### src/rtl/guv_cmd_pkg.sv
// guv_cmd_pkg: command word layout, sequencer states and op-field helpers shared by
// the sequencer, control_FSM and datapath.
package guv_cmd_pkg;

   localparam int CMD_W        = 29;
   localparam int B_CONT_EN    = 0;
   localparam int B_PAUSE      = 1;
   localparam int B_RSVD       = 2;
   localparam int B_DROP_RDATA = 3;
   localparam int B_DROP_WDATA = 4;
   localparam int B_INJ_RDATA  = 5;
   localparam int B_INJ_WDATA  = 6;
   localparam int B_LOG        = 7;
   localparam int B_OPND       = 8;

   // Positions inside the packed completion-pulse vector handed to op_done_sel.
   localparam int D_DROP   = 0;
   localparam int D_INJECT = 1;
   localparam int D_LOG    = 2;
   localparam int D_PAUSE  = 3;

   typedef enum logic [1:0] {IDLE, ISSUE, RELEASE, GAP} seq_state_t;

   // A legal op field has exactly one bit set among [7:1], and that bit is not the reserved bit.
   function automatic logic op_legal(input logic [CMD_W-1:0] cmd);
      logic [6:0] op;
      op = cmd[B_LOG:B_PAUSE];
      return !cmd[B_RSVD] && (op != 7'd0) && ((op & (op - 7'd1)) == 7'd0);
   endfunction

   // High when the completion pulse that belongs to this command's op is present.
   function automatic logic op_done_sel(input logic [CMD_W-1:0] cmd, input logic [3:0] done);
      return ((cmd[B_DROP_RDATA] | cmd[B_DROP_WDATA]) & done[D_DROP])
           | ((cmd[B_INJ_RDATA]  | cmd[B_INJ_WDATA])  & done[D_INJECT])
           | (cmd[B_LOG]   & done[D_LOG])
           | (cmd[B_PAUSE] & done[D_PAUSE]);
   endfunction

endpackage

### src/rtl/guv_rr_arbiter.sv
// guv_rr_arbiter: N-way round-robin arbiter; the pointer moves to the winner on accept.
module guv_rr_arbiter #(
   parameter int N  = 2,
   parameter int IW = (N > 1) ? $clog2(N) : 1
) (
   input  logic          clk_i,
   input  logic          rst_ni,
   input  logic [N-1:0]  req_i,
   input  logic          accept_i,
   output logic [N-1:0]  gnt_o,
   output logic [IW-1:0] gnt_id_o,
   output logic          valid_o
);

   logic [IW-1:0] ptr_q, ptr_d;

   // Search starts one past the pointer so the last winner has the lowest priority.
   always_comb begin
      valid_o  = 1'b0;
      gnt_id_o = ptr_q;
      for (int i = 1; i <= N; i++) begin
         if (!valid_o && req_i[(int'(ptr_q) + i) % N]) begin
            valid_o  = 1'b1;
            gnt_id_o = IW'((int'(ptr_q) + i) % N);
         end
      end
      gnt_o = valid_o ? (N'(1) << gnt_id_o) : '0;
      ptr_d = (accept_i && valid_o) ? gnt_id_o : ptr_q;
   end

   // Pointer starts at N-1 so requester 0 wins first after reset.
   always_ff @(posedge clk_i or negedge rst_ni) begin
      if (!rst_ni) ptr_q <= IW'(N - 1);
      else         ptr_q <= ptr_d;
   end

endmodule

### src/rtl/guv_cmd_sequencer.sv
// guv_cmd_sequencer: round-robin command sequencer in front of control_FSM.
// Optional macro GUV_SEQ_TIMEOUT_EN adds a completion-wait timeout (err_timeout).
module guv_cmd_sequencer
   import guv_cmd_pkg::*;
#(
   parameter int N_REQ          = 2,
   parameter int HOLD_W         = 16,
   parameter int GAP_CYCLES     = 2,
   parameter int TIMEOUT_CYCLES = 1024,
   localparam int GW            = (N_REQ > 1) ? $clog2(N_REQ) : 1
) (
   input  logic                     CLOCK_50,
   input  logic                     rst_n,
   input  logic [N_REQ-1:0]         req_valid,
   input  logic [N_REQ*CMD_W-1:0]   req_cmd,
   input  logic [N_REQ*HOLD_W-1:0]  req_hold,
   output logic [N_REQ-1:0]         req_ready,
   input  logic                     done_START,
   input  logic                     done_DONE_DROP,
   input  logic                     done_DONE_INJECT,
   input  logic                     done_DONE_LOG,
   input  logic                     done_DONE_PAUSE,
   input  logic                     abort,
   input  logic                     err_clr,
   output logic [CMD_W-1:0]         cmd_out_TDATA,
   output logic                     busy,
   output logic [GW-1:0]            grant_id,
   output logic                     err_badcmd,
   output logic                     err_timeout
);

   localparam int GCW = $clog2(GAP_CYCLES + 1);

   if (N_REQ < 1 || N_REQ > 8 || GAP_CYCLES < 1 || TIMEOUT_CYCLES < 1) begin : g_param_chk
      $error("guv_cmd_sequencer: parameter out of range");
   end

   seq_state_t        state_q, state_d;
   logic [CMD_W-1:1]  cmd_q, cmd_d;
   logic [HOLD_W-1:0] hcnt_q, hcnt_d;
   logic [GCW-1:0]    gcnt_q, gcnt_d;
   logic [GW-1:0]     gid_q, gid_d;
   logic              bad_q, bad_d, bad_set;
   logic              tmo_set;
   logic [N_REQ-1:0]  arb_gnt;
   logic [GW-1:0]     arb_id;
   logic              arb_valid;
   logic [CMD_W-1:0]  cmd_sel;
   logic              done_hit;

   guv_rr_arbiter #(.N(N_REQ), .IW(GW)) u_arb (
      .clk_i    (CLOCK_50),
      .rst_ni   (rst_n),
      .req_i    (req_valid),
      .accept_i (state_q == IDLE),
      .gnt_o    (arb_gnt),
      .gnt_id_o (arb_id),
      .valid_o  (arb_valid)
   );

   assign cmd_sel  = req_cmd[arb_id*CMD_W +: CMD_W];
   assign done_hit = op_done_sel({cmd_q, 1'b0},
                                 {done_DONE_PAUSE, done_DONE_LOG, done_DONE_INJECT, done_DONE_DROP});

`ifdef GUV_SEQ_TIMEOUT_EN
   logic [31:0] wcnt_q, wcnt_d;
   logic        tmo_hit, tmo_q, tmo_d;
   logic        waiting;

   assign waiting = (state_q == RELEASE) || (state_q == ISSUE && hcnt_q == '0);
   assign tmo_hit = waiting && (wcnt_q == 32'(TIMEOUT_CYCLES - 1));

   // Wait counter restarts on every state change and only advances while waiting for completion.
   always_comb begin
      wcnt_d = (waiting && state_d == state_q) ? wcnt_q + 32'd1 : 32'd0;
      tmo_d  = tmo_set | (tmo_q & ~err_clr);
   end

   // Timeout counter and sticky timeout error.
   always_ff @(posedge CLOCK_50 or negedge rst_n) begin
      if (!rst_n) begin
         wcnt_q <= '0;
         tmo_q  <= 1'b0;
      end else begin
         wcnt_q <= wcnt_d;
         tmo_q  <= tmo_d;
      end
   end

   assign err_timeout = tmo_q;
`else
   assign err_timeout = 1'b0;
`endif

   // Next-state logic: grant/latch in IDLE, hold or wait for done in ISSUE, wait for START in RELEASE.
   always_comb begin
      state_d = state_q;
      cmd_d   = cmd_q;
      hcnt_d  = hcnt_q;
      gid_d   = gid_q;
      bad_set = 1'b0;
      tmo_set = 1'b0;
      gcnt_d  = (state_q == GAP) ? gcnt_q + GCW'(1) : '0;
      case (state_q)
         IDLE: if (arb_valid) begin
            cmd_d   = cmd_sel[CMD_W-1:1];
            hcnt_d  = req_hold[arb_id*HOLD_W +: HOLD_W];
            gid_d   = arb_id;
            bad_set = !op_legal(cmd_sel);
            state_d = op_legal(cmd_sel) ? ISSUE : GAP;
         end
         ISSUE: begin
            hcnt_d = (hcnt_q > HOLD_W'(1)) ? hcnt_q - HOLD_W'(1) : hcnt_q;
            if (abort || hcnt_q == HOLD_W'(1) || (hcnt_q == '0 && done_hit)) state_d = RELEASE;
`ifdef GUV_SEQ_TIMEOUT_EN
            else if (tmo_hit) begin
               state_d = GAP;
               tmo_set = 1'b1;
            end
`endif
         end
         RELEASE: begin
            if (done_START) state_d = GAP;
`ifdef GUV_SEQ_TIMEOUT_EN
            else if (tmo_hit) begin
               state_d = GAP;
               tmo_set = 1'b1;
            end
`endif
         end
         default: if (gcnt_q == GCW'(GAP_CYCLES - 1)) state_d = IDLE;
      endcase
      bad_d = bad_set | (bad_q & ~err_clr);
   end

   // Sequencer state, latched command and counters.
   always_ff @(posedge CLOCK_50 or negedge rst_n) begin
      if (!rst_n) begin
         state_q <= IDLE;
         cmd_q   <= '0;
         hcnt_q  <= '0;
         gcnt_q  <= '0;
         gid_q   <= '0;
         bad_q   <= 1'b0;
      end else begin
         state_q <= state_d;
         cmd_q   <= cmd_d;
         hcnt_q  <= hcnt_d;
         gcnt_q  <= gcnt_d;
         gid_q   <= gid_d;
         bad_q   <= bad_d;
      end
   end

   assign req_ready     = (state_q == IDLE) ? arb_gnt : '0;
   assign cmd_out_TDATA = (state_q == ISSUE)   ? {cmd_q, 1'b1} :
                          (state_q == RELEASE) ? {cmd_q, 1'b0} : '0;
   assign busy          = (state_q != IDLE);
   assign grant_id      = gid_q;
   assign err_badcmd    = bad_q;

endmodule
### config.mk
export PLATFORM = ihp-sg13g2
export DESIGN_NAME = guv_cmd_sequencer
export DESIGN_NICKNAME = d
export VERILOG_FILES = /design/src/rtl/guv_cmd_pkg.sv /design/src/rtl/guv_rr_arbiter.sv /design/src/rtl/guv_cmd_sequencer.sv
export SDC_FILE = /design/constraint.sdc
export NUM_CORES = 1
export LEC_CHECK = 0
export BUFFER_PORTS_ARGS = -buffer_cell sg13g2_buf_2
export CAP_MARGIN = 20
export CORE_MARGIN = 35
export CORE_UTILIZATION = 55
export DETAILED_ROUTE_END_ITERATION = 6
export PLACE_DENSITY_LB_ADDON = 0.05
export SLEW_MARGIN = 40
export SYNTH_ARGS = -nofsm -noshare
export SYNTH_HDL_FRONTEND = slang
export SYNTH_SLANG_ARGS = --single-unit
### constraint.sdc
create_clock -name CLOCK_50 -period 3.5 [get_ports CLOCK_50]
set_input_delay 0.175 -clock CLOCK_50 [delete_from_list [all_inputs] [get_ports CLOCK_50]]
set_output_delay 0.175 -clock CLOCK_50 [all_outputs]
set_load 0.01 [all_outputs]
### ihp-sg13g2_excerpts/config.mk
# Some lines of ihp-sg13g2/config.mk
# A value set with ?= is a default, which the design's own settings replace.
export DONT_USE_CELLS += \
sg13g2_lgcp_1 \
sg13g2_sighold \
sg13g2_slgcp_1 \
sg13g2_dfrbp_2
export IO_PLACER_V ?= Metal2
export IO_PLACER_H ?= Metal3
export CORE_MARGIN ?= 17.5
export PLACE_DENSITY ?= 0.65
export MIN_ROUTING_LAYER    ?= Metal2
export MAX_ROUTING_LAYER    ?= Metal5
### ihp-sg13g2_excerpts/tech.lef
# Some lines of ihp-sg13g2/lef/sg13g2_tech.lef
LAYER Metal1
  TYPE ROUTING ;
  DIRECTION HORIZONTAL ;
  PITCH 0.42 ;
  WIDTH 0.16 ;
END Metal1
LAYER Metal2
  TYPE ROUTING ;
  DIRECTION VERTICAL ;
  PITCH 0.48 ;
  WIDTH 0.20 ;
END Metal2
LAYER Metal3
  TYPE ROUTING ;
  DIRECTION HORIZONTAL ;
  PITCH 0.42 ;
  WIDTH 0.20 ;
END Metal3
LAYER Metal4
  TYPE ROUTING ;
  DIRECTION VERTICAL ;
  PITCH 0.48 ;
  WIDTH 0.20 ;
END Metal4
LAYER Metal5
  TYPE ROUTING ;
  DIRECTION HORIZONTAL ;
  PITCH 0.42 ;
  WIDTH 0.20 ;
END Metal5
# Some lines of ihp-sg13g2/lef/sg13g2_stdcell.lef
SITE CoreSite
  CLASS CORE ;
  SIZE 0.48 BY 3.78 ;
END CoreSite
### ihp-sg13g2_excerpts/setRC.tcl
# Some lines of ihp-sg13g2/setRC.tcl
# kohm/um and pF/um, for estimates until the routed wires are extracted.
set_layer_rc -layer Metal2 -resistance 2.53519E-03 -capacitance 1.69121E-04
set_layer_rc -layer Metal3 -resistance 1.54329E-03 -capacitance 1.82832E-04
set_layer_rc -layer Metal4 -resistance 6.31424E-04 -capacitance 1.66454E-04
set_layer_rc -layer Metal5 -resistance 6.84051E-04 -capacitance 8.57431E-05
set_wire_rc -signal -resistance 2.07259E-03 -capacitance 1.73072E-04
set_wire_rc -clock -resistance 2.48603E-03 -capacitance 1.44812E-04
### ihp-sg13g2_excerpts/cells.lib
/* Excerpt of the cell library that the flow read, with its values unchanged. Cells: for some kinds
   of gate, the type with the most total area after synthesis (run 1). It also covers part of the
   worst setup path after synthesis (run 1). Some of that path's arcs have their delay table, with
   only the index points near the path's slews and loads. Where several tables fit an arc's edges,
   the slowest sets its delay; tables that set no delay on this path are left out. The other tables
   are samples, cut to their first index points. Everything else is left out. */
/* ihp-sg13g2/lib/sg13g2_stdcell_typ_1p20V_25C.lib */
library (sg13g2_stdcell_typ_1p20V_25C) {
  delay_model : table_lookup;
  capacitive_load_unit (1,pf);
  leakage_power_unit : "1pW";
  time_unit : "1ns";
  voltage_unit : "1V";
  nom_temperature : 25;
  nom_voltage : 1.2;
  operating_conditions (sg13g2_stdcell_typ_1p20V_25C) {
    process : 1;
    temperature : 25;
    voltage : 1.2;
  }
  power_lut_template (POWER_7x7ds1) {
    variable_1 : input_transition_time;
    variable_2 : total_output_net_capacitance;
  }
  lu_table_template (TIMING_DELAY_7x7ds1) {
    variable_1 : input_net_transition;
    variable_2 : total_output_net_capacitance;
  }
  power_lut_template (passive_POWER_7x1ds1) {
    variable_1 : input_transition_time;
  }
  cell (sg13g2_a22oi_1) {
    area : 10.8486;
    pin (Y) {
      direction : "output";
      function : "!((A1*A2)+(B1*B2))";
      timing () {
        related_pin : "A1";
        timing_sense : negative_unate;
        timing_type : combinational;
        when : "(A2 * B1)";
        cell_rise (TIMING_DELAY_7x7ds1) {
          index_1 ("0.0186, 0.0966, 0.174");
          index_2 ("0.001, 0.0234");
          values ( \
            "0.0540753, 0.18555", \
            "0.082028, 0.218856", \
            "0.0986505, 0.246579" \
          );
        }
      }
    }
    pin (A1) {
      direction : "input";
      capacitance : 0.00310361;
    }
    pin (A2) {
      direction : "input";
      capacitance : 0.00309569;
    }
    pin (B1) {
      direction : "input";
      capacitance : 0.00303787;
    }
    pin (B2) {
      direction : "input";
      capacitance : 0.00301539;
    }
  }
  cell (sg13g2_buf_8) {
    area : 23.5872;
    pin (X) {
      direction : "output";
      function : "A";
      timing () {
        related_pin : "A";
        timing_sense : positive_unate;
        timing_type : combinational;
        cell_fall (TIMING_DELAY_7x7ds1) {
          index_1 ("0.0186, 0.0966");
          index_2 ("0.001, 0.1872");
          values ( \
            "0.0630408, 0.128584", \
            "0.100198, 0.166951" \
          );
        }
      }
    }
    pin (A) {
      direction : "input";
      capacitance : 0.00856578;
    }
  }
  cell (sg13g2_dfrbpq_1) {
    area : 48.9888;
    cell_leakage_power : 510.516;
    pin (Q) {
      direction : "output";
      function : "IQ";
      timing () {
        related_pin : "CLK";
        timing_sense : non_unate;
        timing_type : rising_edge;
        cell_fall (TIMING_DELAY_7x7ds1) {
          index_1 ("0.0186, 0.0966");
          index_2 ("0.001, 0.0234");
          values ( \
            "0.154285, 0.209118", \
            "0.191894, 0.246853" \
          );
        }
      }
    }
    pin (CLK) {
      direction : "input";
      capacitance : 0.00276968;
      internal_power () {
        rise_power (passive_POWER_7x1ds1) {
          index_1 ("0.0186, 0.0966, 0.174");
          values ( \
            "0.0110468, 0.0106605, 0.0106869" \
          );
        }
      }
    }
    pin (D) {
      direction : "input";
      capacitance : 0.00141962;
    }
    pin (RESET_B) {
      direction : "input";
      capacitance : 0.00508666;
    }
    ff (IQ,IQN) {
      clear : "RESET_B'";
      clocked_on : "CLK";
      next_state : "D";
    }
  }
  cell (sg13g2_mux2_1) {
    area : 18.144;
    cell_leakage_power : 246.339;
    pin (X) {
      direction : "output";
      function : "(!S*A0)+(S*A1)";
      internal_power () {
        related_pin : "S";
        rise_power (POWER_7x7ds1) {
          index_1 ("0.0186, 0.0966");
          index_2 ("0.001, 0.0234, 0.039");
          values ( \
            "0.00907677, 0.00945737, 0.00948487", \
            "0.00898543, 0.00934673, 0.00940513" \
          );
        }
      }
    }
    pin (A0) {
      direction : "input";
      capacitance : 0.00278055;
    }
    pin (A1) {
      direction : "input";
      capacitance : 0.00288461;
    }
    pin (S) {
      direction : "input";
      capacitance : 0.00505031;
    }
  }
  cell (sg13g2_nand2_2) {
    area : 10.8864;
    pin (Y) {
      direction : "output";
      function : "!(A*B)";
      timing () {
        related_pin : "B";
        timing_sense : negative_unate;
        timing_type : combinational;
        cell_fall (TIMING_DELAY_7x7ds1) {
          index_1 ("0.0186, 0.0966");
          index_2 ("0.001, 0.0468");
          values ( \
            "0.0335398, 0.133185", \
            "0.0573555, 0.170153" \
          );
        }
      }
    }
    pin (A) {
      direction : "input";
      capacitance : 0.00559162;
    }
    pin (B) {
      direction : "input";
      capacitance : 0.00571313;
    }
  }
  cell (sg13g2_nand4_1) {
    area : 10.8864;
    pin (Y) {
      direction : "output";
      function : "!(A*B*C*D)";
      timing () {
        related_pin : "C";
        timing_sense : negative_unate;
        timing_type : combinational;
        cell_fall (TIMING_DELAY_7x7ds1) {
          index_1 ("0.0966, 0.174, 0.3294, 0.6408");
          index_2 ("0.001, 0.0234, 0.039");
          values ( \
            "0.10484, 0.287102, 0.410026", \
            "0.122763, 0.31317, 0.436788", \
            "0.149237, 0.359991, 0.487556", \
            "0.184844, 0.43981, 0.57861" \
          );
        }
      }
    }
    pin (A) {
      direction : "input";
      capacitance : 0.00287103;
    }
    pin (B) {
      direction : "input";
      capacitance : 0.00301034;
    }
    pin (C) {
      direction : "input";
      capacitance : 0.00302907;
    }
    pin (D) {
      direction : "input";
      capacitance : 0.00299934;
    }
  }
  cell (sg13g2_nor4_2) {
    area : 21.7728;
    pin (Y) {
      direction : "output";
      function : "!(A+B+C+D)";
      timing () {
        related_pin : "A";
        timing_sense : negative_unate;
        timing_type : combinational;
        cell_rise (TIMING_DELAY_7x7ds1) {
          index_1 ("0.0186, 0.0966");
          index_2 ("0.001, 0.0468");
          values ( \
            "0.111204, 0.386114", \
            "0.13666, 0.41212" \
          );
        }
      }
    }
    pin (A) {
      direction : "input";
      capacitance : 0.00575888;
    }
    pin (B) {
      direction : "input";
      capacitance : 0.00571716;
    }
    pin (C) {
      direction : "input";
      capacitance : 0.00567206;
    }
    pin (D) {
      direction : "input";
      capacitance : 0.00553397;
    }
  }
  cell (sg13g2_o21ai_1) {
    area : 9.072;
    cell_leakage_power : 126.64;
    pin (Y) {
      direction : "output";
      function : "!((A1+A2)*B1)";
      timing () {
        related_pin : "A2";
        timing_sense : negative_unate;
        timing_type : combinational;
        cell_rise (TIMING_DELAY_7x7ds1) {
          index_1 ("0.0966, 0.174");
          index_2 ("0.001, 0.0234");
          values ( \
            "0.0878974, 0.251992", \
            "0.108542, 0.286795" \
          );
        }
      }
    }
    pin (A1) {
      direction : "input";
      capacitance : 0.00337155;
    }
    pin (A2) {
      direction : "input";
      capacitance : 0.0033406;
    }
    pin (B1) {
      direction : "input";
      capacitance : 0.00320963;
    }
  }
}
## Yosys cells after proc, flatten, opt, wreduce, memory -nomap -nowiden

Index checks and enable logic that the tools add are counted.

- Magnitude comparators: 3
- Equality and inequality tests: 9
- Multiplexer cells: 26
- Add/subtract/negate cells: 5
- Reduce and logical (&&, ||, !) cells: 20
- $mul: 1
- Shift-type cells: 3
- Bitwise logic cells: 15
- Div/mod/pow operators: 0

Operators by type and width:

| operator | count |
|---|---|
| $mux W29 | 2 |
| $shiftx A58 B7 Y29 | 1 |
| $mux W16 | 2 |
| $pmux W16 S2 | 1 |
| $shiftx A32 B6 Y16 | 1 |
| $eq A16 B1 Y1 const B | 1 |
| $gt A16 B1 Y1 const B | 1 |
| $logic_not A16 Y1 | 1 |
| $mux W2 | 8 |
| $sub A16 B1 Y16 const B | 1 |
| $mux W1 | 12 |
| $ne A2 B2 Y1 const B | 4 |
| $and A7 B7 Y7 | 1 |
| $logic_not A7 Y1 | 1 |
| $reduce_bool A7 Y1 | 1 |
| $sub A7 B1 Y7 const B | 1 |
| $lt A2 B3 Y1 const B | 2 |
| $mul A1 B5 Y6 const B | 1 |
| $or A1 B1 Y1 | 6 |
| $pmux W2 S3 | 1 |
| $and A1 B1 Y1 | 5 |
| $logic_and A1 B1 Y1 | 5 |
| $eq A2 B1 Y1 const B | 2 |
| $eq A2 B2 Y1 const B | 2 |
| other kinds (13) | 19 |

- Memory bits (read-only): 0
- RAM bits: 0
- Memories: 0
- Bits in registers: 51
- Word-level logic and storage cells: 89
- Output and inout bits: 35
- Latch bits: 0

## Depth between registers and ports, before layout

Gate-level depths: netlist (run 1).

- Word-level depth: 19
- Mapped depth: 9
- Mapped depth without buffers: 6

## By module

From an unflattened synthesis (run 1), not the netlist that was laid out.

- Cells, all modules: 375
- Area total of the unflattened synthesis: 5707.8 um2

By module, submodules not included:

| module | area each (um2) | instances | cells each | sequential area each (um2) |
|---|---|---|---|---|
| guv_cmd_sequencer | 5579.0 | 1 | 365 | 2449.4 |
| guv_rr_arbiter | 128.8 | 1 | 10 | 49.0 |

## Worst setup path after synthesis (run 1)

Ideal clock, no wire load.

- Kind: register to register
- From: register hcnt_q[2]
- To: register hcnt_q[10]
- Path slack: 2254 ps
- Cell stages (with the launch flop): 8
- Buffers on the path: 2
- Data required time: 3373 ps
- Clock period less this slack: 1246 ps
- Arrival time: 1119 ps
- Cells stage by stage: dfrbpq_1 -> nor4_2 -> nand4_1 -> o21ai_1 -> buf_4 -> nand2_2 -> buf_8 -> a22oi_1

- Word-level cells in the longest chain between the ends: 3
- Elaborated cells between the ends (all ways): 6
- Those cells by class: add/sub: 1; order compare: 1; eq/ne: 1; mux: 2; reduce/logical: 1

Ends and longest elaborated chain:

| element | line | source |
|---|---|---|
| start: declaration | guv_cmd_sequencer.sv:40 | `logic [HOLD_W-1:0] hcnt_q, hcnt_d;` |
| start signal: assignment | guv_cmd_sequencer.sv:148 | `hcnt_q <= hcnt_d;` |
| $sub A16 B1 Y16 or $gt A16 B1 Y1 (tied branches) | guv_cmd_sequencer.sv:113 | `hcnt_d = (hcnt_q > HOLD_W'(1)) ? hcnt_q - HOLD_W'(1) : hcnt_q;` |
| $mux W16 or $ne A2 B2 Y1 (tied branches) | - |  |
| $pmux W16 S2 or $reduce_and A3 Y1 (tied branches) | - |  |

Parallel ways exist; a longest one is shown, timed or not. The select of a mux whose other input is x is not followed.
A chain may end at the register's enable or synchronous reset.

## Worst setup path in the final report (run 1)

- From: register u_arb.ptr_q
- To: output req_ready[1]

- Word-level cells in the longest chain between the ends: 11
- Elaborated cells between the ends (all ways): 17
- Those cells by class: add/sub: 2; shift: 1; mux: 12; reduce/logical: 2

Ends and longest elaborated chain:

| element | line | source |
|---|---|---|
| start: declaration | guv_rr_arbiter.sv:15 | `logic [IW-1:0] ptr_q, ptr_d;` |
| start signal: assignment | guv_rr_arbiter.sv:33 | `if (!rst_ni) ptr_q <= IW'(N - 1);` |
| start signal: assignment | guv_rr_arbiter.sv:34 | `else ptr_q <= ptr_d;` |
| $add A1 B1 Y1 | guv_rr_arbiter.sv:22, guv_rr_arbiter.sv:24 |  |
| $mux W1 (not written as such) (3 in series) | guv_rr_arbiter.sv:22 | `if (!valid_o && req_i[(int'(ptr_q) + i) % N]) begin` |
| $mux W1 | guv_rr_arbiter.sv:22 |  |
| $logic_not A1 Y1 | guv_rr_arbiter.sv:22 |  |
| $logic_and A1 B1 Y1 | guv_rr_arbiter.sv:22 |  |
| $mux W1 | guv_rr_arbiter.sv:22 |  |
| $shl A1 B1 Y2 | guv_rr_arbiter.sv:27 | `gnt_o = valid_o ? (N'(1) << gnt_id_o) : '0;` |
| $mux W2 * | guv_rr_arbiter.sv:27 |  |
| $mux W2 * | guv_cmd_sequencer.sv:155 | `assign req_ready = (state_q == IDLE) ? arb_gnt : '0;` |
| end: declaration | guv_cmd_sequencer.sv:17 | `output logic [N_REQ-1:0] req_ready,` |

Mark *: on every way between the ends. The rest lies on a longest branch, timed or not. The select of a mux whose other input is x is not followed.

## Cells and area after synthesis (run 1), for the excerpt's cell types

Cells by type:

| cell type | count | area (um2) |
|---|---|---|
| dfrbpq_1 | 51 | 2498.4 |
| mux2_1 | 70 | 1270.1 |
| o21ai_1 | 40 | 362.9 |
| a22oi_1 | 14 | 151.9 |
| buf_8 | 5 | 117.9 |
| nand4_1 | 9 | 98.0 |
| nor4_2 | 1 | 21.8 |
| nand2_2 | 1 | 10.9 |
| types not in the excerpt (26) | 169 | 1511.4 |
| total | 360 | 6043.2 |

## Cell delays on the worst setup path before layout (run 1)

Ideal clock, no wire load.

- Kind: register to register
- Launch clock arrival: 0.0000 ns

Arcs:

| cell type | arc | edge in and out | slew at the input (ns) | fanout | load capacitance (pF) | arc delay (ns) |
|---|---|---|---|---|---|---|
| dfrbpq_1 | CLK->Q | rise->fall | 0.0000 | 5 | 0.0172 | 0.1849 |
| nor4_2 | A->Y | fall->rise | 0.0609 | 9 | 0.0256 | 0.2729 |
| nand4_1 | C->Y | rise->fall | 0.2732 | 2 | 0.0063 | 0.1878 |
| o21ai_1 | A2->Y | fall->rise | 0.1278 | 1 | 0.0039 | 0.1179 |
| buf_4 | A->X | rise->rise | 0.0905 | 7 | 0.0241 | 0.1284 |
| nand2_2 | B->Y | rise->fall | 0.0436 | 3 | 0.0147 | 0.0722 |
| buf_8 | A->X | fall->fall | 0.0642 | 10 | 0.0297 | 0.0950 |
| a22oi_1 | A1->Y | fall->rise | 0.0281 | 1 | 0.0014 | 0.0599 |

- Arrival time: 1.1191 ns
- Data required time: 3.3733 ns
- Path slack: 2.2542 ns

==> out/qor.txt, run 1 <==
OUTCOME
--------------------------------------------------------------------------------------------------
Status .............................................................................. finished, final reports clean

PWR
--------------------------------------------------------------------------------------------------
Power share of the clock group ......................................................         9.1%
Total power .........................................................................      2600 µW
Switching Share .....................................................................        30.1%
Power share of the combinational group ..............................................        40.9%
Flop pwr share ......................................................................        50.1%
Leakage power figure ................................................................     0.227 µW
Pwr dens ............................................................................   353 nW/µm²
Psw .................................................................................       783 µW
Max IR drop VDD .....................................................................    0.00703 V
P_int ...............................................................................      1820 µW

TIMING
--------------------------------------------------------------------------------------------------
Setup repair after global routing missed its margin .................................        false
Post-route clock skew ...............................................................   0.00711 ns
Number of failing hold endpoints at the final stage .................................            0
Post-route minimum period ...........................................................      1.70 ns
Worst relative slew slack ...........................................................        84.6%
Max-fanout violation count ..........................................................            0
Final setup violation count .........................................................            0
Final Max Slew Viols ................................................................            0
Max Clk Rate ........................................................................    0.588 GHz
Worst-case hold slack ...............................................................     0.123 ns
Final critical-path share of the clock period .......................................        48.6%
Setup Total Neg Slack ...............................................................         0 ns
Worst Max-Slew Pin Slew .............................................................     0.387 ns

ROUTING
--------------------------------------------------------------------------------------------------
Metal2 WL ...........................................................................      8080 µm
Number of nets with antenna violations after detailed routing .......................            0
Via total after detailed routing ....................................................         3113
Metal4 routed WL ....................................................................       285 µm
Starting DRT DRC Count ..............................................................          166
Overall routed net length ...........................................................     15700 µm
DRC viols ...........................................................................            0
Metal3 wire length ..................................................................      7340 µm
Ratio of routed vias to standard cells ..............................................         6.06
Routed wirelength normalized by instance count ......................................      30.5 µm
Detailed-routing iteration count for the pre-antenna-repair pass ....................            4

DIE
--------------------------------------------------------------------------------------------------
Tapcell Cnt .........................................................................            0
Die Area ............................................................................    30600 µm²
Count of boundary I/O pins ..........................................................          136
Placeable core area .................................................................    10300 µm²
Die Y-Extent ........................................................................       175 µm
Effective utilization at floorplan ..................................................        58.8%
Floorplan die width .................................................................       175 µm
Standard-cell rows ..................................................................           26

SYNTHESIS
--------------------------------------------------------------------------------------------------
Area fraction of the dominant cell type after synthesis .............................        41.3%
Synthesized net count ...............................................................          461
Register bit count reported by yosys ................................................           51
Cells after synthesis ...............................................................          360
Synthesis Warnings ..................................................................            1
Cell types with the largest area share after synthesis .............................. sg13g2_dfrbpq_1 (41%), sg13g2_mux2_1 (21%), sg13g2_o21ai_1 (6.0%)
Part of the Yosys area used for sequential elements .................................        41.3%
Distinct cell type count of the synthesized netlist .................................           34
Library cell occupying the most area in the post-synthesis netlist .................. sg13g2_dfrbpq_1
Post-synthesis cell area ............................................................     6040 µm²
Main flop type after synthesis ...................................................... sg13g2_dfrbpq_1
Avg Inst Size Synth .................................................................     16.8 µm²

GLOBAL ROUTING
--------------------------------------------------------------------------------------------------
Final global-route overflow total ...................................................            0
Initial antenna violation count .....................................................            0
Global-route wire length before repair ..............................................     22900 µm
Number of global-route vias before repair ...........................................         3239
Largest net degree at the start of global routing ...................................            9
Aggregate global-route resource usage ...............................................        6.65%

CLOCK TREE
--------------------------------------------------------------------------------------------------
Maximum level of the CTS H-tree .....................................................            3
Number of buffers added for setup after CTS .........................................            0
Count of instances resized after the clock tree is built ............................            0
Clock sinks .........................................................................           51
Latest clock arrival within the worst-skew pair .....................................      0.23 ns
Root buffer cell .................................................................... sg13g2_buf_4
TritonCTS clock tree ................................................................        built
Max clock buf depth .................................................................            2
CTS Hold Bufs .......................................................................            0
Number of clock buffers inserted by TritonCTS .......................................            9
Clock transition time at the flip-flop clock pins of the worst setup and hold paths .      0.06 ns

CELLS AND AREA
--------------------------------------------------------------------------------------------------
Proportion of layout cells with a drive suffix above 1 ..............................        28.4%
Post-layout net count ...............................................................          612
Number of inserted diodes ...........................................................            0
Area Overhead vs Synth ..............................................................        21.9%
Fill count ..........................................................................          512

CRITICAL PATH
--------------------------------------------------------------------------------------------------
Beginning of the critical path ...................................................... u_arb.ptr_q$_DFFE_PN1P_
Critical Path Source Type ...........................................................     register
Worst EP arrival ....................................................................      1.53 ns
Worst-path fanout max ...............................................................            8
Setup CP Type .......................................................................      reg2out
R2r setup slk .......................................................................      1.81 ns
WP data required ....................................................................      3.32 ns
Launching point of the worst reg2reg path ........................................... hcnt_q[12]$_DFFE_PN0P_
Crit end category ................................................................... primary output

JOB
--------------------------------------------------------------------------------------------------
Max-cap violation count .............................................................            0

HOLD PATH
--------------------------------------------------------------------------------------------------
Kind of path behind the tightest hold check .........................................     in2async

PLACEMENT
--------------------------------------------------------------------------------------------------
Number of input and output port buffers inserted ....................................          132
Final weighted congestion in routability-driven placement ...........................        0.571
HPWL reported at the end of detailed placement ......................................     13300 µm

## synthesized netlist by cell type, types with 2 or more instances
master,count
sg13g2_buf_8,5
sg13g2_mux2_1,70
sg13g2_dfrbpq_1,51
sg13g2_nand2_1,15
sg13g2_nor4_1,2
sg13g2_nand3_1,13
sg13g2_nand4_1,9
sg13g2_nand2b_1,6
sg13g2_o21ai_1,40
sg13g2_and2_1,32
sg13g2_xor2_1,2
sg13g2_inv_1,18
sg13g2_and4_1,3
sg13g2_buf_2,2
sg13g2_a22oi_1,14
sg13g2_buf_1,19
sg13g2_or2_1,4
sg13g2_nor2_1,15
sg13g2_a21oi_1,10
sg13g2_a21o_1,9
sg13g2_nor3_1,4
sg13g2_a221oi_1,5
## sequential cells by signal, summed over array words and instances, names as in the netlist
register     flops
grant_id         1
gcnt_q           2
u_arb.ptr_q      1
err_badcmd       1
hcnt_q          16
cmd_q           28
state_q          2
## worst paths after layout
check	to	cells after the start
min in group CLOCK_50	err_badcmd$_DFF_PN0_	3
min reg2reg	gcnt_q[0]$_DFF_PN0_	1
max reg2reg	hcnt_q[8]$_DFFE_PN0P_	6
max	req_ready[1]	7
max in group asynchronous	cmd_q[25]$_DFFE_PN0P_	4
min	hcnt_q[7]$_DFFE_PN0P_	1
## final cells by class
cell class                 instances  area [µm²]  share of cell area (%)
clock buffer                       9         131                    1.77
clock inverter                     5        27.2                   0.370
inverter                          19         109                    1.48
multi-input combinational        262        3140                    42.6
sequential                        51        2500                    33.9
tie                                1        7.26                  0.0985
timing repair buffer             167        1450                    19.7
## metal layers
layer   GRT usage, %  share of wire (%)  vias up
Metal5             0                  0        -
Metal4             0                1.8        0
Metal3          11.2                 47       64
Metal2          15.9                 51     1432
Metal1             -                  -     1617
## worst max-delay path, cell delays in order, from the launching register on
cell             delay (ns)
sg13g2_dfrbpq_1        0.22
sg13g2_nand2_1         0.13
sg13g2_nand2_1         0.15
sg13g2_buf_1           0.19
sg13g2_buf_1           0.17
sg13g2_buf_1           0.21
sg13g2_and2_1          0.14
sg13g2_buf_2           0.09
## power groups by stage
stage / Combinational [µW] / Clock, µW / Sequential (µW)
after global placement: 1060 / 0 / 1300
after detailed placement: 1070 / 0 / 1310
after CTS: 1080 / 236 / 1300
after global routing: 1170 / 257 / 1320
final: 1060 / 236 / 1300
after floorplan: 767 / 0 / 1260
## stage by stage
| step | utilization (%) | instances | worst slack, ns | instance area (µm²) |
|---|---|---|---|---|
| finish | 71.6 | 514 | 1.80 | 7360 |
| global route | 71.6 | 514 | 1.65 | 7360 |
| CTS | 71.6 | 514 | 1.78 | 7360 |
| detailed placement | 70.1 | 500 | 1.82 | 7210 |
| global placement | 70.1 | 500 | 1.90 | 7210 |
| floorplan | - | 360 | 2.25 | 6040 |
## cells by family after synthesis
group	Yosys count	synth area share [%]
buffers and inverters	46	6.58
flip-flops	51	41.3
multiplexers	71	21.3
other	1	0.120
AO/OA/AOI/OAI	78	13.1
AND/OR/NAND/NOR	110	16.8
XOR/XNOR	3	0.721
## cell usage in the layout (no fill, tap or decap), types with 10 or more instances in the layout
| cell type | count |
|---|---|
| sg13g2_o21ai_1 | 40 |
| sg13g2_and2_1 | 32 |
| sg13g2_buf_2 | 132 |
| sg13g2_nand3_1 | 13 |
| sg13g2_inv_1 | 23 |
| sg13g2_buf_1 | 35 |
| sg13g2_a21oi_1 | 10 |
| sg13g2_nor2_1 | 15 |
| sg13g2_a22oi_1 | 14 |
| sg13g2_nand2_1 | 15 |
| sg13g2_dfrbpq_1 | 51 |
| sg13g2_mux2_1 | 70 |
Note: power is estimated with default switching activity, not from simulation.
==> run 2: changes to the inputs <==
- CORE_UTILIZATION: 55 -> 52
- clock period: 3.5 -> 1.6 ns (I/O delays scaled with it)
==> out/qor.txt, run 2 (synthesis results as in run 1) <==
OUTCOME
--------------------------------------------------------------------------------------------------
Status .............................................................................. finished, final reports clean

CELLS AND AREA
--------------------------------------------------------------------------------------------------
Largest regs ........................................................................ cmd_q (28), hcnt_q (16)
Post-layout net count ...............................................................          623
Flip-flop and latch area ............................................................     2500 µm²
Number of inserted diodes ...........................................................            0
Largest register FFs ................................................................           28
Proportion of layout cells with a drive suffix above 1 ..............................        28.4%
Most frequent cells in the layout ................................................... sg13g2_buf_2 (134), sg13g2_mux2_1 (70), sg13g2_dfrbpq_1 (51)
Register containing the most flip-flops in the final layout .........................        cmd_q
Fill count ..........................................................................          562
Combined area of the multi-input logic cells ........................................     3140 µm²
Fin area ............................................................................     7460 µm²
Most common library cell in the layout ignoring fill and taps ....................... sg13g2_buf_2
Count of non-filler cells in the finished layout ....................................          525
Area Overhead vs Synth ..............................................................        23.4%

TIMING
--------------------------------------------------------------------------------------------------
Final critical-path share of the clock period .......................................        90.0%
Setup repair after global routing missed its margin .................................        false
Max-fanout violation count ..........................................................            0
Worst relative slew slack ...........................................................        89.6%
Post-route minimum period ...........................................................      1.44 ns
Max Clk Rate ........................................................................    0.694 GHz
Post-route clock skew ...............................................................   0.00575 ns
Final setup violation count .........................................................            0
Setup Total Neg Slack ...............................................................         0 ns
Final Max Slew Viols ................................................................            0
Number of failing hold endpoints at the final stage .................................            0
Worst Max-Slew Pin Slew .............................................................     0.261 ns

GLOBAL ROUTING
--------------------------------------------------------------------------------------------------
Global-route wire length before repair ..............................................     22800 µm
Final global-route overflow total ...................................................            0
Number of global-route vias before repair ...........................................         3306
Initial antenna violation count .....................................................            0
Aggregate global-route resource usage ...............................................        6.51%
Largest net degree at the start of global routing ...................................            9

CRITICAL PATH
--------------------------------------------------------------------------------------------------
WP data required ....................................................................      1.52 ns
Launching point of the worst reg2reg path ........................................... hcnt_q[6]$_DFFE_PN0P_
Critical Path Source Type ...........................................................     register
Last element of the critical path ................................................... req_ready[1]
Setup CP Type .......................................................................      reg2out
R2r setup slk .......................................................................      0.23 ns
Beginning of the critical path ...................................................... state_q[0]$_DFFE_PN0P_
Worst-path fanout max ...............................................................            8
Worst EP arrival ....................................................................      1.36 ns
R2r endpoint ........................................................................ hcnt_q[13]$_DFFE_PN0P_
Crit end category ................................................................... primary output
Cells on worst reg2reg path .........................................................            6

PWR
--------------------------------------------------------------------------------------------------
Leakage power figure ................................................................     0.262 µW
Max IR drop VDD .....................................................................    0.00755 V
Pwr dens ............................................................................   768 nW/µm²

ROUTING
--------------------------------------------------------------------------------------------------
Starting DRT DRC Count ..............................................................          176
DRC viols ...........................................................................            0
Detailed-routing iteration count for the pre-antenna-repair pass ....................            4
Routed wirelength normalized by instance count ......................................      30.1 µm
Overall routed net length ...........................................................     15800 µm
Ratio of routed vias to standard cells ..............................................         5.90
Number of nets with antenna violations after detailed routing .......................            0
Via total after detailed routing ....................................................         3096

CLOCK TREE
--------------------------------------------------------------------------------------------------
Number of buffers added for setup after CTS .........................................            0
CTS Hold Bufs .......................................................................            0
Clock sinks .........................................................................           51
Maximum level of the CTS H-tree .....................................................            3
Number of clock buffers inserted by TritonCTS .......................................            9
Count of instances resized after the clock tree is built ............................            0
TritonCTS clock tree ................................................................        built
Latest clock arrival within the worst-skew pair .....................................      0.23 ns
Max clock buf depth .................................................................            2
Clock transition time at the flip-flop clock pins of the worst setup and hold paths .      0.05 ns
Root buffer cell .................................................................... sg13g2_buf_4

JOB
--------------------------------------------------------------------------------------------------
Max-cap violation count .............................................................            0

PLACEMENT
--------------------------------------------------------------------------------------------------
Final weighted congestion in routability-driven placement ...........................        0.568
DP Area .............................................................................     7300 µm²
HPWL reported at the end of detailed placement ......................................     13500 µm
Number of cells in the design after placement .......................................          511
Number of input and output port buffers inserted ....................................          132

DIE
--------------------------------------------------------------------------------------------------
Count of boundary I/O pins ..........................................................          136
Die Y-Extent ........................................................................       178 µm
Tapcell Cnt .........................................................................            0
Standard-cell rows ..................................................................           27
Placeable core area .................................................................    11000 µm²
Floorplan die width .................................................................       178 µm
Effective utilization at floorplan ..................................................        55.1%
Die Area ............................................................................    31600 µm²

HOLD PATH
--------------------------------------------------------------------------------------------------
Kind of path behind the tightest hold check .........................................       in2reg

==> run 2: layout make-up <==
cell class,count,share of cell area (%)
clock buffer,9,1.75
clock inverter,5,0.365
inverter,19,1.46
multi-input combinational,262,42.1
sequential,51,33.5
tie,1,0.0973
timing repair buffer,178,20.7
==> run 2: how the worst min path moves through the flow <==
stage / endpoint / start / cells past startpoint / slack, ns
2_1_floorplan: cmd_q[10]$_DFFE_PN0P_ / rst_n / 0 / 0.18
3_3_place_gp: gcnt_q[0]$_DFF_PN0_ / gcnt_q[0]$_DFF_PN0_ / 1 / 0.25
3_5_place_dp: gcnt_q[0]$_DFF_PN0_ / gcnt_q[0]$_DFF_PN0_ / 1 / 0.26
4_1_cts: err_badcmd$_DFF_PN0_ / err_clr / 3 / 0.03
5_1_grt: err_badcmd$_DFF_PN0_ / err_clr / 3 / 0.02
6_report: err_badcmd$_DFF_PN0_ / err_clr / 3 / 0.04
==> run 2: worst max-delay path, stage by stage, from the launching register on <==
cell	delay [ns]
sg13g2_dfrbpq_1	0.24
sg13g2_nor2_1	0.13
sg13g2_inv_1	0.07
sg13g2_nor2_1	0.09
sg13g2_buf_2	0.16
sg13g2_buf_1	0.22
sg13g2_and2_1	0.13
sg13g2_buf_2	0.08
==> run 2: metal layers <==
layer / track usage, % / vias up / wire length [µm]
Metal5: 0 / - / 0
Metal2: 15.7 / 1398 / 8230
Metal4: 0 / 0 / 239
Metal1: - / 1647 / -
Metal3: 10.9 / 51 / 7320
==> run 2: report_power, final <==
group | internal [µW] | total, µW | switching (µW)
registers | 2570 | 2840 | 279
logic | 1230 | 2390 | 1160
clock network | 217 | 495 | 278
==> run 2: metrics by stage <==
| stage | power (µW) | setup WS (ns) | hold slack (ns) | utilization [%] |
|---|---|---|---|---|
| finish | 5730 | 0.159 | 0.0386 | 67.9 |
| global route | 6070 | 0.00353 | 0.0154 | 67.9 |
| CTS | 5780 | 0.150 | 0.0291 | 67.9 |
| detailed placement | 5280 | 0.254 | 0.263 | 66.5 |
| global placement | 5230 | 0.277 | 0.253 | 66.5 |
| floorplan | 4440 | 0.354 | 0.177 | - |
==> run 3: changes to the inputs <==
==> constraint.sdc (replaced) <==
create_clock -name CLOCK_50 -period 1.6 [get_ports CLOCK_50]
set_input_delay 0.4 -clock CLOCK_50 [delete_from_list [all_inputs] [get_ports CLOCK_50]]
set_output_delay 0.4 -clock CLOCK_50 [all_outputs]
set_load 0.01 [all_outputs]
==> out/qor.txt, run 3 (synthesis results as in run 1) <==
OUTCOME
--------------------------------------------------------------------------------------------------
Status .............................................................................. finished, final reports clean

CLOCK TREE
--------------------------------------------------------------------------------------------------
Clock transition time at the flip-flop clock pins of the worst setup and hold paths .      0.05 ns
Number of clock buffers inserted by TritonCTS .......................................            9
Clock sinks .........................................................................           51
Root buffer cell .................................................................... sg13g2_buf_4
Latest clock arrival within the worst-skew pair .....................................      0.23 ns
Maximum level of the CTS H-tree .....................................................            3
Max clock buf depth .................................................................            2
TritonCTS clock tree ................................................................        built

CELLS AND AREA
--------------------------------------------------------------------------------------------------
Register containing the most flip-flops in the final layout .........................        cmd_q
Most common library cell in the layout ignoring fill and taps ....................... sg13g2_buf_2
Number of inserted diodes ...........................................................            0
Largest register FFs ................................................................           28
Largest regs ........................................................................ cmd_q (28), hcnt_q (16)
Count of non-filler cells in the finished layout ....................................          524
Area Overhead vs Synth ..............................................................        24.6%
Post-layout net count ...............................................................          622
Most frequent cells in the layout ................................................... sg13g2_buf_2 (141), sg13g2_mux2_1 (70), sg13g2_dfrbpq_1 (50)
Proportion of layout cells with a drive suffix above 1 ..............................        30.7%
Fill count ..........................................................................          573

ROUTING
--------------------------------------------------------------------------------------------------
Metal3 wire length ..................................................................      7390 µm
Starting DRT DRC Count ..............................................................          164
Metal2 WL ...........................................................................      8310 µm
Number of nets with antenna violations after detailed routing .......................            0
Ratio of routed vias to standard cells ..............................................         5.97
Routed wirelength normalized by instance count ......................................      30.6 µm
Overall routed net length ...........................................................     16000 µm
Detailed-routing iteration count for the pre-antenna-repair pass ....................            4
DRC viols ...........................................................................            0
Metal4 routed WL ....................................................................       333 µm
Via total after detailed routing ....................................................         3129

PWR
--------------------------------------------------------------------------------------------------
Leakage power figure ................................................................     0.259 µW
Max IR drop VDD .....................................................................     0.0107 V
Pwr dens ............................................................................   777 nW/µm²

CRITICAL PATH
--------------------------------------------------------------------------------------------------
Critical Path Source Type ...........................................................     register
Largest stage delay on the critical path ............................................      0.27 ns
Sequence of cells on the critical path .............................................. xor2_1, buf_8, buf_1, and2_1, buf_2
Setup CP Type .......................................................................      reg2out
Max stage delay cell, worst path .................................................... sg13g2_dfrbpq_1
WP data required ....................................................................      1.20 ns
Worst EP arrival ....................................................................      1.11 ns
Crit end category ................................................................... primary output
Worst-path fanout max ...............................................................            7

TIMING
--------------------------------------------------------------------------------------------------
Max Clk Rate ........................................................................    0.662 GHz
Setup repair after global routing missed its margin .................................        false
Worst relative slew slack ...........................................................        89.1%
Number of failing hold endpoints at the final stage .................................            0
Final setup violation count .........................................................            0
Max-fanout violation count ..........................................................            0
Worst-case hold slack ...............................................................     0.270 ns
Worst Max-Slew Pin Slew .............................................................     0.274 ns
Setup Total Neg Slack ...............................................................         0 ns
Crit path setup slack, layout .......................................................    0.0896 ns
Post-route clock skew ...............................................................   0.00347 ns
Final critical-path share of the clock period .......................................        94.4%
Post-route minimum period ...........................................................      1.51 ns
Final Max Slew Viols ................................................................            0

DIE
--------------------------------------------------------------------------------------------------
Die Y-Extent ........................................................................       178 µm
Standard-cell rows ..................................................................           27
Effective utilization at floorplan ..................................................        55.1%
Die Area ............................................................................    31600 µm²
Floorplan die width .................................................................       178 µm
Tapcell Cnt .........................................................................            0
Placeable core area .................................................................    11000 µm²
Count of boundary I/O pins ..........................................................          136

PLACEMENT
--------------------------------------------------------------------------------------------------
Number of input and output port buffers inserted ....................................          132
Final weighted congestion in routability-driven placement ...........................        0.569
HPWL reported at the end of detailed placement ......................................     13800 µm
Number of cells in the design after placement .......................................          509
Pre-CTS worst setup slack ...........................................................     0.118 ns

HOLD PATH
--------------------------------------------------------------------------------------------------
Kind of path behind the tightest hold check .........................................      reg2reg

GLOBAL ROUTING
--------------------------------------------------------------------------------------------------
Largest net degree at the start of global routing ...................................            9
Initial antenna violation count .....................................................            0
Final global-route overflow total ...................................................            0
Aggregate global-route resource usage ...............................................        6.65%
Global-route wire length before repair ..............................................     23300 µm
Number of global-route vias before repair ...........................................         3304

JOB
--------------------------------------------------------------------------------------------------
Max-cap violation count .............................................................            0

[run 3: cell type report]
| cell class | instances | area (µm²) | share of cell area [%] |
|---|---|---|---|
| Clock inverter | 5 | 27.2 | 0.362 |
| Timing Repair Buffer | 177 | 1610 | 21.4 |
| Tie cell | 1 | 7.26 | 0.0964 |
| Multi-Input combinational cell | 262 | 3140 | 41.7 |
| Inverter | 19 | 109 | 1.45 |
| Clock buffer | 9 | 131 | 1.74 |
| Sequential cell | 51 | 2500 | 33.2 |
[run 3: power by group]
| part | total (µW) | switching (µW) | internal, µW |
|---|---|---|---|
| registers | 2850 | 281 | 2570 |
| clock network | 506 | 289 | 217 |
| logic | 2490 | 1170 | 1320 |
| total | 5850 | 1740 | 4110 |
[run 3: final timing paths]
| path | startpoint | end | slack (ns) | cells past startpoint |
|---|---|---|---|---|
| worst max register to register | hcnt_q[6]$_DFFE_PN0P_ | hcnt_q[14]$_DFFE_PN0P_ | 0.17 | 6 |
| worst max-delay path | state_q[0]$_DFFE_PN0P_ | cmd_out_TDATA[25] | 0.09 | 5 |
| worst min register to register | gcnt_q[0]$_DFF_PN0_ | gcnt_q[0]$_DFF_PN0_ | 0.27 | 1 |
| max in group asynchronous | rst_n | hcnt_q[12]$_DFFE_PN0P_ | 0.81 | 3 |
| worst min-delay path | gcnt_q[0]$_DFF_PN0_ | gcnt_q[0]$_DFF_PN0_ | 0.27 | 1 |
| min in group asynchronous | rst_n | cmd_q[10]$_DFFE_PN0P_ | 0.47 | 2 |
[run 3: worst max-delay path, delay by kind of cell, from the launching register on]
family | cells | cell delay [ns]
xor gates and xnor gates | 1 | 0.17
buffers and inverters | 3 | 0.33
DFF | 1 | 0.27
and+or+nand+nor | 1 | 0.11
[run 3: repair_timing]
action / CTS / global route
pin swaps: 1 / 0
gates cloned: 0 / 0
gates resized for setup: 0 / 1
setup endpoints to repair: 26 / 2
hold buffers: 0 / 0
setup buffers: 1 / 0
[run 3: per-layer routing]
metal	share of wire, %	up-vias	GRT usage, %
Metal5	0	-	0
Metal4	2.1	0	0.112
Metal1	-	1646	-
Metal2	52	1420	15.9
Metal3	46	63	11.1
[run 3: stage by stage]
step                      util (%)  area [µm²]  power [µW]
after global routing          68.6        7530        6210
after CTS                     68.6        7530        5900
after global placement        66.9        7340        5290
final                         68.6        7530        5850
after floorplan                  -        6040        4440
after detailed placement      66.9        7340        5350
